[src/rtl/mem_initiator_pkg.sv]
// Shared definitions for the memory bus initiator: bus widths, FSM state
// encoding and the timer terminal-count helper.
package mem_initiator_pkg;

    localparam int MEM_AW = 8;
    localparam int MEM_DW = 8;

    // Initiator FSM states
    typedef enum logic [1:0] {
        ST_IDLE  = 2'd0,
        ST_REQ   = 2'd1,
        ST_RSP   = 2'd2,
        ST_DRAIN = 2'd3
    } state_e;

    // A window of N cycles ends when the zero-based counter reaches N-1.
    function automatic logic [7:0] terminal_count(input logic [7:0] cycles);
        return cycles - 8'd1;
    endfunction

endpackage

[src/rtl/mem_initiator_if.sv]
// Command/response port plus wait-state RAM bus of the memory initiator.
// master: the initiator view; slave: the command source / RAM responder view.
interface mem_initiator_if;
    import mem_initiator_pkg::*;

    // command port
    logic              cmd_valid;
    logic              cmd_ready;
    logic              cmd_write;
    logic [MEM_AW-1:0] cmd_addr;
    logic [MEM_DW-1:0] cmd_wdata;
    // response port
    logic              rsp_valid;
    logic              rsp_ready;
    logic [MEM_DW-1:0] rsp_data;
    logic              rsp_write;
    logic              rsp_err;
    logic              busy;
    // RAM bus
    logic [MEM_AW-1:0] addr;
    logic              read;
    logic              write;
    logic [MEM_DW-1:0] writedata;
    logic              ready;
    logic [MEM_DW-1:0] readdata;

    modport master (
        input  cmd_valid, cmd_write, cmd_addr, cmd_wdata, rsp_ready, ready, readdata,
        output cmd_ready, rsp_valid, rsp_data, rsp_write, rsp_err, busy,
               addr, read, write, writedata
    );

    modport slave (
        output cmd_valid, cmd_write, cmd_addr, cmd_wdata, rsp_ready, ready, readdata,
        input  cmd_ready, rsp_valid, rsp_data, rsp_write, rsp_err, busy,
               addr, read, write, writedata
    );

endinterface

[src/rtl/mem_initiator_wait_timer.sv]
// Clear/enable counter with a terminal-count flag. The counter saturates at
// the terminal value so it can never wrap back and re-arm an expired window.
module mem_initiator_wait_timer (
    input  logic       clk,
    input  logic       reset,
    input  logic       clear_i,
    input  logic       enable_i,
    input  logic [7:0] terminal_i,
    output logic       tc_o
);

    logic [7:0] count_q;
    logic [7:0] count_d;

    assign tc_o = (count_q == terminal_i);

    // Next count: clear wins, otherwise count up until terminal is reached
    always_comb begin
        count_d = count_q;
        if (clear_i) begin
            count_d = 8'd0;
        end else if (enable_i && !tc_o) begin
            count_d = count_q + 8'd1;
        end else begin
            count_d = count_q;
        end
    end

    // Counter register
    always_ff @(posedge clk or posedge reset) begin
        if (reset) begin
            count_q <= 8'd0;
        end else begin
            count_q <= count_d;
        end
    end

endmodule

[src/rtl/mem_initiator.sv]
// Bus initiator for the req/ready wait-state RAM. Takes one command at a time,
// holds read/write until ready is sampled, and hands back read data or write
// completion. Requests that never see ready are aborted by a wait timer; an
// abort is followed by a drain window in which late ready pulses are ignored.
// Every bus and response output is driven straight from a flop.
module mem_initiator
    import mem_initiator_pkg::*;
#(
    parameter logic [7:0] MAX_WAIT = 8'd16,
    parameter logic [2:0] DRAIN    = 3'd4
) (
    input  logic              clk,
    input  logic              reset,
    mem_initiator_if.master   bus
);

    state_e            state_q,     state_d;
    logic [MEM_AW-1:0] addr_q,      addr_d;
    logic              read_q,      read_d;
    logic              write_q,     write_d;
    logic [MEM_DW-1:0] wdata_q,     wdata_d;
    logic              rsp_valid_q, rsp_valid_d;
    logic [MEM_DW-1:0] rsp_data_q,  rsp_data_d;
    logic              rsp_write_q, rsp_write_d;
    logic              rsp_err_q,   rsp_err_d;
    logic              drain_q,     drain_d;
    logic              cmd_ready_q, cmd_ready_d;
    logic              busy_q,      busy_d;

    logic              tmr_clear_s;
    logic              tmr_enable_s;
    logic [7:0]        tmr_terminal_s;
    logic              tmr_tc_s;

    // One timer serves both the request timeout and the post-abort drain;
    // it sits at zero in IDLE/RSP so it starts fresh on entry to REQ/DRAIN.
    always_comb begin
        tmr_clear_s    = (state_q == ST_IDLE) || (state_q == ST_RSP);
        tmr_enable_s   = (state_q == ST_REQ)  || (state_q == ST_DRAIN);
        if (state_q == ST_DRAIN) begin
            tmr_terminal_s = terminal_count({5'd0, DRAIN});
        end else begin
            tmr_terminal_s = terminal_count(MAX_WAIT);
        end
    end

    mem_initiator_wait_timer u_timer (
        .clk        (clk),
        .reset      (reset),
        .clear_i    (tmr_clear_s),
        .enable_i   (tmr_enable_s),
        .terminal_i (tmr_terminal_s),
        .tc_o       (tmr_tc_s)
    );

    // Next-state and registered-output logic of the initiator FSM
    always_comb begin
        state_d     = state_q;
        addr_d      = addr_q;
        read_d      = read_q;
        write_d     = write_q;
        wdata_d     = wdata_q;
        rsp_valid_d = rsp_valid_q;
        rsp_data_d  = rsp_data_q;
        rsp_write_d = rsp_write_q;
        rsp_err_d   = rsp_err_q;
        drain_d     = drain_q;

        case (state_q)
            ST_IDLE: begin
                if (bus.cmd_valid && cmd_ready_q) begin
                    addr_d      = bus.cmd_addr;
                    wdata_d     = bus.cmd_wdata;
                    read_d      = ~bus.cmd_write;
                    write_d     = bus.cmd_write;
                    rsp_write_d = bus.cmd_write;
                    state_d     = ST_REQ;
                end else begin
                    state_d     = ST_IDLE;
                end
            end
            ST_REQ: begin
                if (bus.ready) begin
                    // readdata is only trusted here, and only for reads
                    read_d      = 1'b0;
                    write_d     = 1'b0;
                    rsp_data_d  = read_q ? bus.readdata : 8'h00;
                    rsp_valid_d = 1'b1;
                    rsp_err_d   = 1'b0;
                    drain_d     = 1'b0;
                    state_d     = ST_RSP;
                end else if (tmr_tc_s) begin
                    read_d      = 1'b0;
                    write_d     = 1'b0;
                    rsp_data_d  = 8'h00;
                    rsp_valid_d = 1'b1;
                    rsp_err_d   = 1'b1;
                    drain_d     = 1'b1;
                    state_d     = ST_RSP;
                end else begin
                    state_d     = ST_REQ;
                end
            end
            ST_RSP: begin
                if (bus.rsp_ready) begin
                    rsp_valid_d = 1'b0;
                    drain_d     = 1'b0;
                    if (drain_q && (DRAIN != 3'd0)) begin
                        state_d = ST_DRAIN;
                    end else begin
                        state_d = ST_IDLE;
                    end
                end else begin
                    state_d     = ST_RSP;
                end
            end
            ST_DRAIN: begin
                if (tmr_tc_s) begin
                    state_d = ST_IDLE;
                end else begin
                    state_d = ST_DRAIN;
                end
            end
            default: begin
                state_d     = ST_IDLE;
                read_d      = 1'b0;
                write_d     = 1'b0;
                rsp_valid_d = 1'b0;
                drain_d     = 1'b0;
            end
        endcase

        // cmd_ready/busy are registered copies of the next state
        cmd_ready_d = (state_d == ST_IDLE);
        busy_d      = (state_d != ST_IDLE);
    end

    // State and output registers; reset drops any bus request immediately
    always_ff @(posedge clk or posedge reset) begin
        if (reset) begin
            state_q     <= ST_IDLE;
            addr_q      <= 8'h00;
            read_q      <= 1'b0;
            write_q     <= 1'b0;
            wdata_q     <= 8'h00;
            rsp_valid_q <= 1'b0;
            rsp_data_q  <= 8'h00;
            rsp_write_q <= 1'b0;
            rsp_err_q   <= 1'b0;
            drain_q     <= 1'b0;
            cmd_ready_q <= 1'b1;
            busy_q      <= 1'b0;
        end else begin
            state_q     <= state_d;
            addr_q      <= addr_d;
            read_q      <= read_d;
            write_q     <= write_d;
            wdata_q     <= wdata_d;
            rsp_valid_q <= rsp_valid_d;
            rsp_data_q  <= rsp_data_d;
            rsp_write_q <= rsp_write_d;
            rsp_err_q   <= rsp_err_d;
            drain_q     <= drain_d;
            cmd_ready_q <= cmd_ready_d;
            busy_q      <= busy_d;
        end
    end

    assign bus.cmd_ready = cmd_ready_q;
    assign bus.busy      = busy_q;
    assign bus.addr      = addr_q;
    assign bus.read      = read_q;
    assign bus.write     = write_q;
    assign bus.writedata = wdata_q;
    assign bus.rsp_valid = rsp_valid_q;
    assign bus.rsp_data  = rsp_data_q;
    assign bus.rsp_write = rsp_write_q;
    assign bus.rsp_err   = rsp_err_q;

endmodule

[src/flat_wrapper.sv]
// flat-port wrapper written by rule: the top's interface ports become plain ports
module mem_initiator_flat import mem_initiator_pkg::*;
#(
    parameter logic [7:0] MAX_WAIT = 8'd16,
    parameter logic [2:0] DRAIN    = 3'd4
)
  (clk, reset, bus_cmd_valid, bus_cmd_write, bus_cmd_addr, bus_cmd_wdata, bus_rsp_ready, bus_ready, bus_readdata, bus_cmd_ready, bus_rsp_valid, bus_rsp_data, bus_rsp_write, bus_rsp_err, bus_busy, bus_addr, bus_read, bus_write, bus_writedata);
  mem_initiator_if bus_i ();
  input  logic clk;
  input  logic reset;
  input wire logic [$bits(bus_i.cmd_valid)-1:0] bus_cmd_valid;
  input wire logic [$bits(bus_i.cmd_write)-1:0] bus_cmd_write;
  input wire logic [$bits(bus_i.cmd_addr)-1:0] bus_cmd_addr;
  input wire logic [$bits(bus_i.cmd_wdata)-1:0] bus_cmd_wdata;
  input wire logic [$bits(bus_i.rsp_ready)-1:0] bus_rsp_ready;
  input wire logic [$bits(bus_i.ready)-1:0] bus_ready;
  input wire logic [$bits(bus_i.readdata)-1:0] bus_readdata;
  output wire logic [$bits(bus_i.cmd_ready)-1:0] bus_cmd_ready;
  output wire logic [$bits(bus_i.rsp_valid)-1:0] bus_rsp_valid;
  output wire logic [$bits(bus_i.rsp_data)-1:0] bus_rsp_data;
  output wire logic [$bits(bus_i.rsp_write)-1:0] bus_rsp_write;
  output wire logic [$bits(bus_i.rsp_err)-1:0] bus_rsp_err;
  output wire logic [$bits(bus_i.busy)-1:0] bus_busy;
  output wire logic [$bits(bus_i.addr)-1:0] bus_addr;
  output wire logic [$bits(bus_i.read)-1:0] bus_read;
  output wire logic [$bits(bus_i.write)-1:0] bus_write;
  output wire logic [$bits(bus_i.writedata)-1:0] bus_writedata;
  assign bus_i.cmd_valid = bus_cmd_valid;
  assign bus_i.cmd_write = bus_cmd_write;
  assign bus_i.cmd_addr = bus_cmd_addr;
  assign bus_i.cmd_wdata = bus_cmd_wdata;
  assign bus_i.rsp_ready = bus_rsp_ready;
  assign bus_i.ready = bus_ready;
  assign bus_i.readdata = bus_readdata;
  assign bus_cmd_ready = bus_i.cmd_ready;
  assign bus_rsp_valid = bus_i.rsp_valid;
  assign bus_rsp_data = bus_i.rsp_data;
  assign bus_rsp_write = bus_i.rsp_write;
  assign bus_rsp_err = bus_i.rsp_err;
  assign bus_busy = bus_i.busy;
  assign bus_addr = bus_i.addr;
  assign bus_read = bus_i.read;
  assign bus_write = bus_i.write;
  assign bus_writedata = bus_i.writedata;
  mem_initiator #(.MAX_WAIT(MAX_WAIT), .DRAIN(DRAIN)) u_core (.clk(clk), .reset(reset), .bus(bus_i));
endmodule
[config.mk]
export PLATFORM = ihp-sg13g2
export DESIGN_NAME = mem_initiator_flat
export DESIGN_NICKNAME = d
export VERILOG_FILES = /design/src/rtl/mem_initiator_pkg.sv /design/src/rtl/mem_initiator_if.sv /design/src/rtl/mem_initiator_wait_timer.sv /design/src/rtl/mem_initiator.sv /design/src/flat_wrapper.sv
export SDC_FILE = /design/constraint.sdc
export NUM_CORES = 1
export LEC_CHECK = 0
export BUFFER_PORTS_ARGS = -buffer_cell sg13g2_buf_4
export CAP_MARGIN = 20
export CELL_PAD_IN_SITES_DETAIL_PLACEMENT = 1
export CELL_PAD_IN_SITES_GLOBAL_PLACEMENT = 1
export CORE_ASPECT_RATIO = 1.75
export CORE_UTILIZATION = 42
export CTS_CLUSTER_SIZE = 7
export DETAILED_ROUTE_END_ITERATION = 7
export PLACE_DENSITY = 0.88
export SETUP_SLACK_MARGIN = 0.4
export SLEW_MARGIN = 20
export SYNTH_ARGS = -nofsm -noshare
export SYNTH_HDL_FRONTEND = slang
export SYNTH_SLANG_ARGS = --single-unit
[constraint.sdc]
create_clock -name clk -period 1.6 [get_ports clk]
set_input_delay 0.32 -clock clk [delete_from_list [all_inputs] [get_ports clk]]
set_output_delay 0.32 -clock clk [all_outputs]
set_load 0.01 [all_outputs]
==> results.py <==
metrics = {
    "pwr": {
        "pwr_density_cell_nw_per_um2": 801.6,
        "power_leakage_nw": 224.3,
        "irDropWorstVdd_v": 0.003107,
        "power_w": 0.003572,
    },
    "logic_synthesis": {
        "ys_warn_count": 1,
        "post-synth-top-count-cell": "dfrbpq_1",
        "syn_inst": 167,
        "synth.avg_cell_area_um2": 20.66,
        "syn_area_um2": 3451,
        "ys.flop_type": "dfrbpq_1",
        "synth_seq_area_share": 0.5962,
        "ys_seq_elements": 42,
        "syn-num-nets": 197,
        "synth.top_cell.area_share": 0.5962,
        "yosysTopAreaCell": "dfrbpq_1",
        "synth.distinct_cells": 29,
        "ys_top_cells_by_area": "dfrbpq_1 60%, mux2_1 10%, nand4_1 3.5%, o21ai_1 3.2%, inv_1 2.4%",
        "synth_common_cells": "42 x dfrbpq_1, 19 x mux2_1, 15 x inv_1",
    },
    "layout": {
        "antenna_cells": 0,
        "final-seq-area_um2": 2058,
        "area.growth.synth_to_final_pct": 29.13,
        "multiInputGateArea_um2": 1156,
        "final_area_um2": 4456,
        "nets": 275,
        "layout-drive-gt1-share": 0.3092,
        "fin_util": 0.5579,
        "fillers": 518,
    },
    "grt": {
        "metal2_usage": 0.1820,
        "grt_pass1_vias": 1504,
        "grtUsagemetal4": 0,
        "antenna_found_initial": 0,
        "grt_usage": 0.06321,
        "grt-ovfl-total": 0,
        "grt-busiest-layer": "Metal2",
        "grt_max_degree": 9,
        "use_metal3": 0.08397,
        "grt_pass1_wl_um": 10810,
    },
    "cts": {
        "cts_buffer_depth": 2,
        "cts_hold_buffers": 0,
        "clock_latency_ps": 230,
        "clkTransAtPathRegs_ps": 50,
        "root_buffer": "buf_4",
        "clock-sinks": 42,
        "cts_tree": "built",
        "htree_levels": 3,
        "cts_buffers": 9,
    },
    "timing": {
        "worstMarginPinSlew_ps": 234.5,
        "hold_violations": 0,
        "fanout_violations": 0,
        "finalSetupViolations": 0,
        "holdWs_ps": 265.4,
        "relSlewSlack": 0.9065,
        "fmax_ghz": 0.8923,
        "slew_violations": 0,
        "finClkSkew_ps": 3.984,
        "period_share": 0.7004,
        "period_needed_ps": 1121,
        "fin_tns_setup_ps": 0,
        "grt_setup_unrepaired": "false",
    },
    "floorplan": {
        "coreArea_um2": 7987,
        "die_y_um": 154.9,
        "n_tap_cell": 0,
        "rows": 31,
        "die-area_um2": 16040,
        "ios": 61,
        "initial_utilization": 0.4321,
        "die_w_um": 103.5,
    },
    "placed_design": {
        "post-dp-hpwl_um": 5515,
        "port_buffers": 60,
        "dpl_cell_area_um2": 4291,
        "gp_congestion": 0.4475,
    },
    "setup_path": {
        "reg2regPathDepth": 5,
        "critPathBufInv": 1,
        "path_cells": "and4_1 -> a21o_2 -> and2_2 -> buf_1 -> o21ai_1",
        "path_max_fanout": 7,
        "crit_family": "simple AND/OR/NAND/NOR gates",
        "critical_path_class": "reg -> reg",
        "r2r_end": "u_core.bus.write",
        "required_ps": 1710,
        "arrival_ps": 1230,
        "slowest_stage": "and4_1",
        "cp-start-kind": "register",
        "r2r-start": "u_core.u_timer.count_q[2]",
        "cpPeakStageDelay_ps": 250,
        "reg2reg_slack_ps": 480,
        "critPathCaptureType": "register",
        "worstSetupPathDepth": 5,
    },
    "detailed_routing": {
        "wl_metal3_um": 2779,
        "ant_nets": 0,
        "wl_um": 6952,
        "wl_metal2_um": 4086,
        "wire_per_inst_um": 27.92,
        "drt_iter0_markers": 109,
        "firstDrtPassIters": 4,
        "route.detailed.drc": 0,
        "vias": 1438,
        "viasPerCell": 5.775,
        "dr_wl_metal4_um": 86,
    },
    "flow_run": {
        "cap_violations": 0,
    },
    "run_status": {
        "status": "complete, no violations",
    },
    "min_path": {
        "holdPathEnd": "u_core.bus.rsp_data[7]",
        "holdCritPathClass": "in -> reg",
        "min_from": "bus_readdata[7]",
        "hold_depth": 3,
    },
}
[registers in the layout (all words and copies together) (netlist names)]
register                cells
u_core.bus.addr             8
u_core.bus.busy             1
u_core.bus.cmd_ready        1
u_core.bus.read             1
u_core.bus.rsp_data         8
u_core.bus.rsp_err          1
u_core.bus.rsp_valid        1
u_core.bus.rsp_write        1
u_core.bus.write            1
u_core.bus.writedata        8
u_core.drain_q              1
u_core.state_q              2
u_core.u_timer.count_q      8
[where the power goes]
| part | internal [W] | switching (W) |
|---|---|---|
| sequential | 0.00194 | 0.000145 |
| combinational | 0.000602 | 0.000429 |
| clock | 0.000218 | 0.000241 |
[layout make-up]
cell class,count,share of cell area
multi-input cells,100,0.2594
repair buffers,76,0.2219
flip-flops and latches,42,0.4617
inverters,16,0.02036
clock buffers,9,0.02932
clock inverters,6,0.007329
[how the worst max path moves through the flow]
stage	startpoint	to	slack, ps
2_1_floorplan	u_core.u_timer.count_q[2]	u_core.bus.rsp_err	580
3_3_place_gp	bus_cmd_valid	u_core.bus.busy	440
3_5_place_dp	bus_cmd_valid	u_core.bus.busy	430
4_1_cts	u_core.u_timer.count_q[2]	u_core.bus.rsp_data[6]	440
5_1_grt	u_core.u_timer.count_q[2]	u_core.bus.write	400
6_report	u_core.u_timer.count_q[2]	u_core.bus.write	480
[cell usage in the layout (no fill, tap or decap), drive strengths merged]
| master | instances |
|---|---|
| inv | 22 |
| xor2 | 3 |
| and3 | 1 |
| a221oi | 2 |
| and4 | 2 |
| nand2b | 4 |
| a21oi | 6 |
| and2 | 5 |
| dfrbpq | 42 |
| nand2 | 10 |
| buf | 85 |
| nor2b | 1 |
| nor4 | 1 |
| nor2 | 9 |
| o21ai | 12 |
| or3 | 2 |
| nand3 | 6 |
| nor3 | 1 |
| nand4 | 11 |
| a21o | 5 |
| mux2 | 19 |
[per-stage QoR]
step	worst slack [ps]	instances
after global placement	444.6	234
final	479.3	249
after global routing	399.3	249
after CTS	440.4	249
after detailed placement	430.5	234
after floorplan	578.8	167
[cells by family (layout without fill, tap and decap cells)]
family	after synthesis	count (layout)	synth area share
compound gates	25	25	0.07466
xor+xnor	3	3	0.01262
buf+inv	25	107	0.06887
flops	42	42	0.5962
mux	19	19	0.09989
simple gates	53	53	0.1477
[what timing repair did]
item / 4_1_cts / 5_1_grt
setup endpoints to repair: 0 / 7
setup buffers: 0 / 0
resized for setup: 0 / 1
[worst reg2reg max path, stage by stage (launching register included)]
cell and delay [ps]:
dfrbpq_1 240, and4_1 250, a21o_2 140, and2_2 150, buf_1 130, o21ai_1 80
[per-layer routing]
metal | vias to the layer above | part of all wire
Metal1 | 772 | -
Metal2 | 650 | 0.59
Metal3 | 16 | 0.40
Metal4 | 0 | 0.012
Metal5 | - | 0
Power figures use the tool's default switching activity.
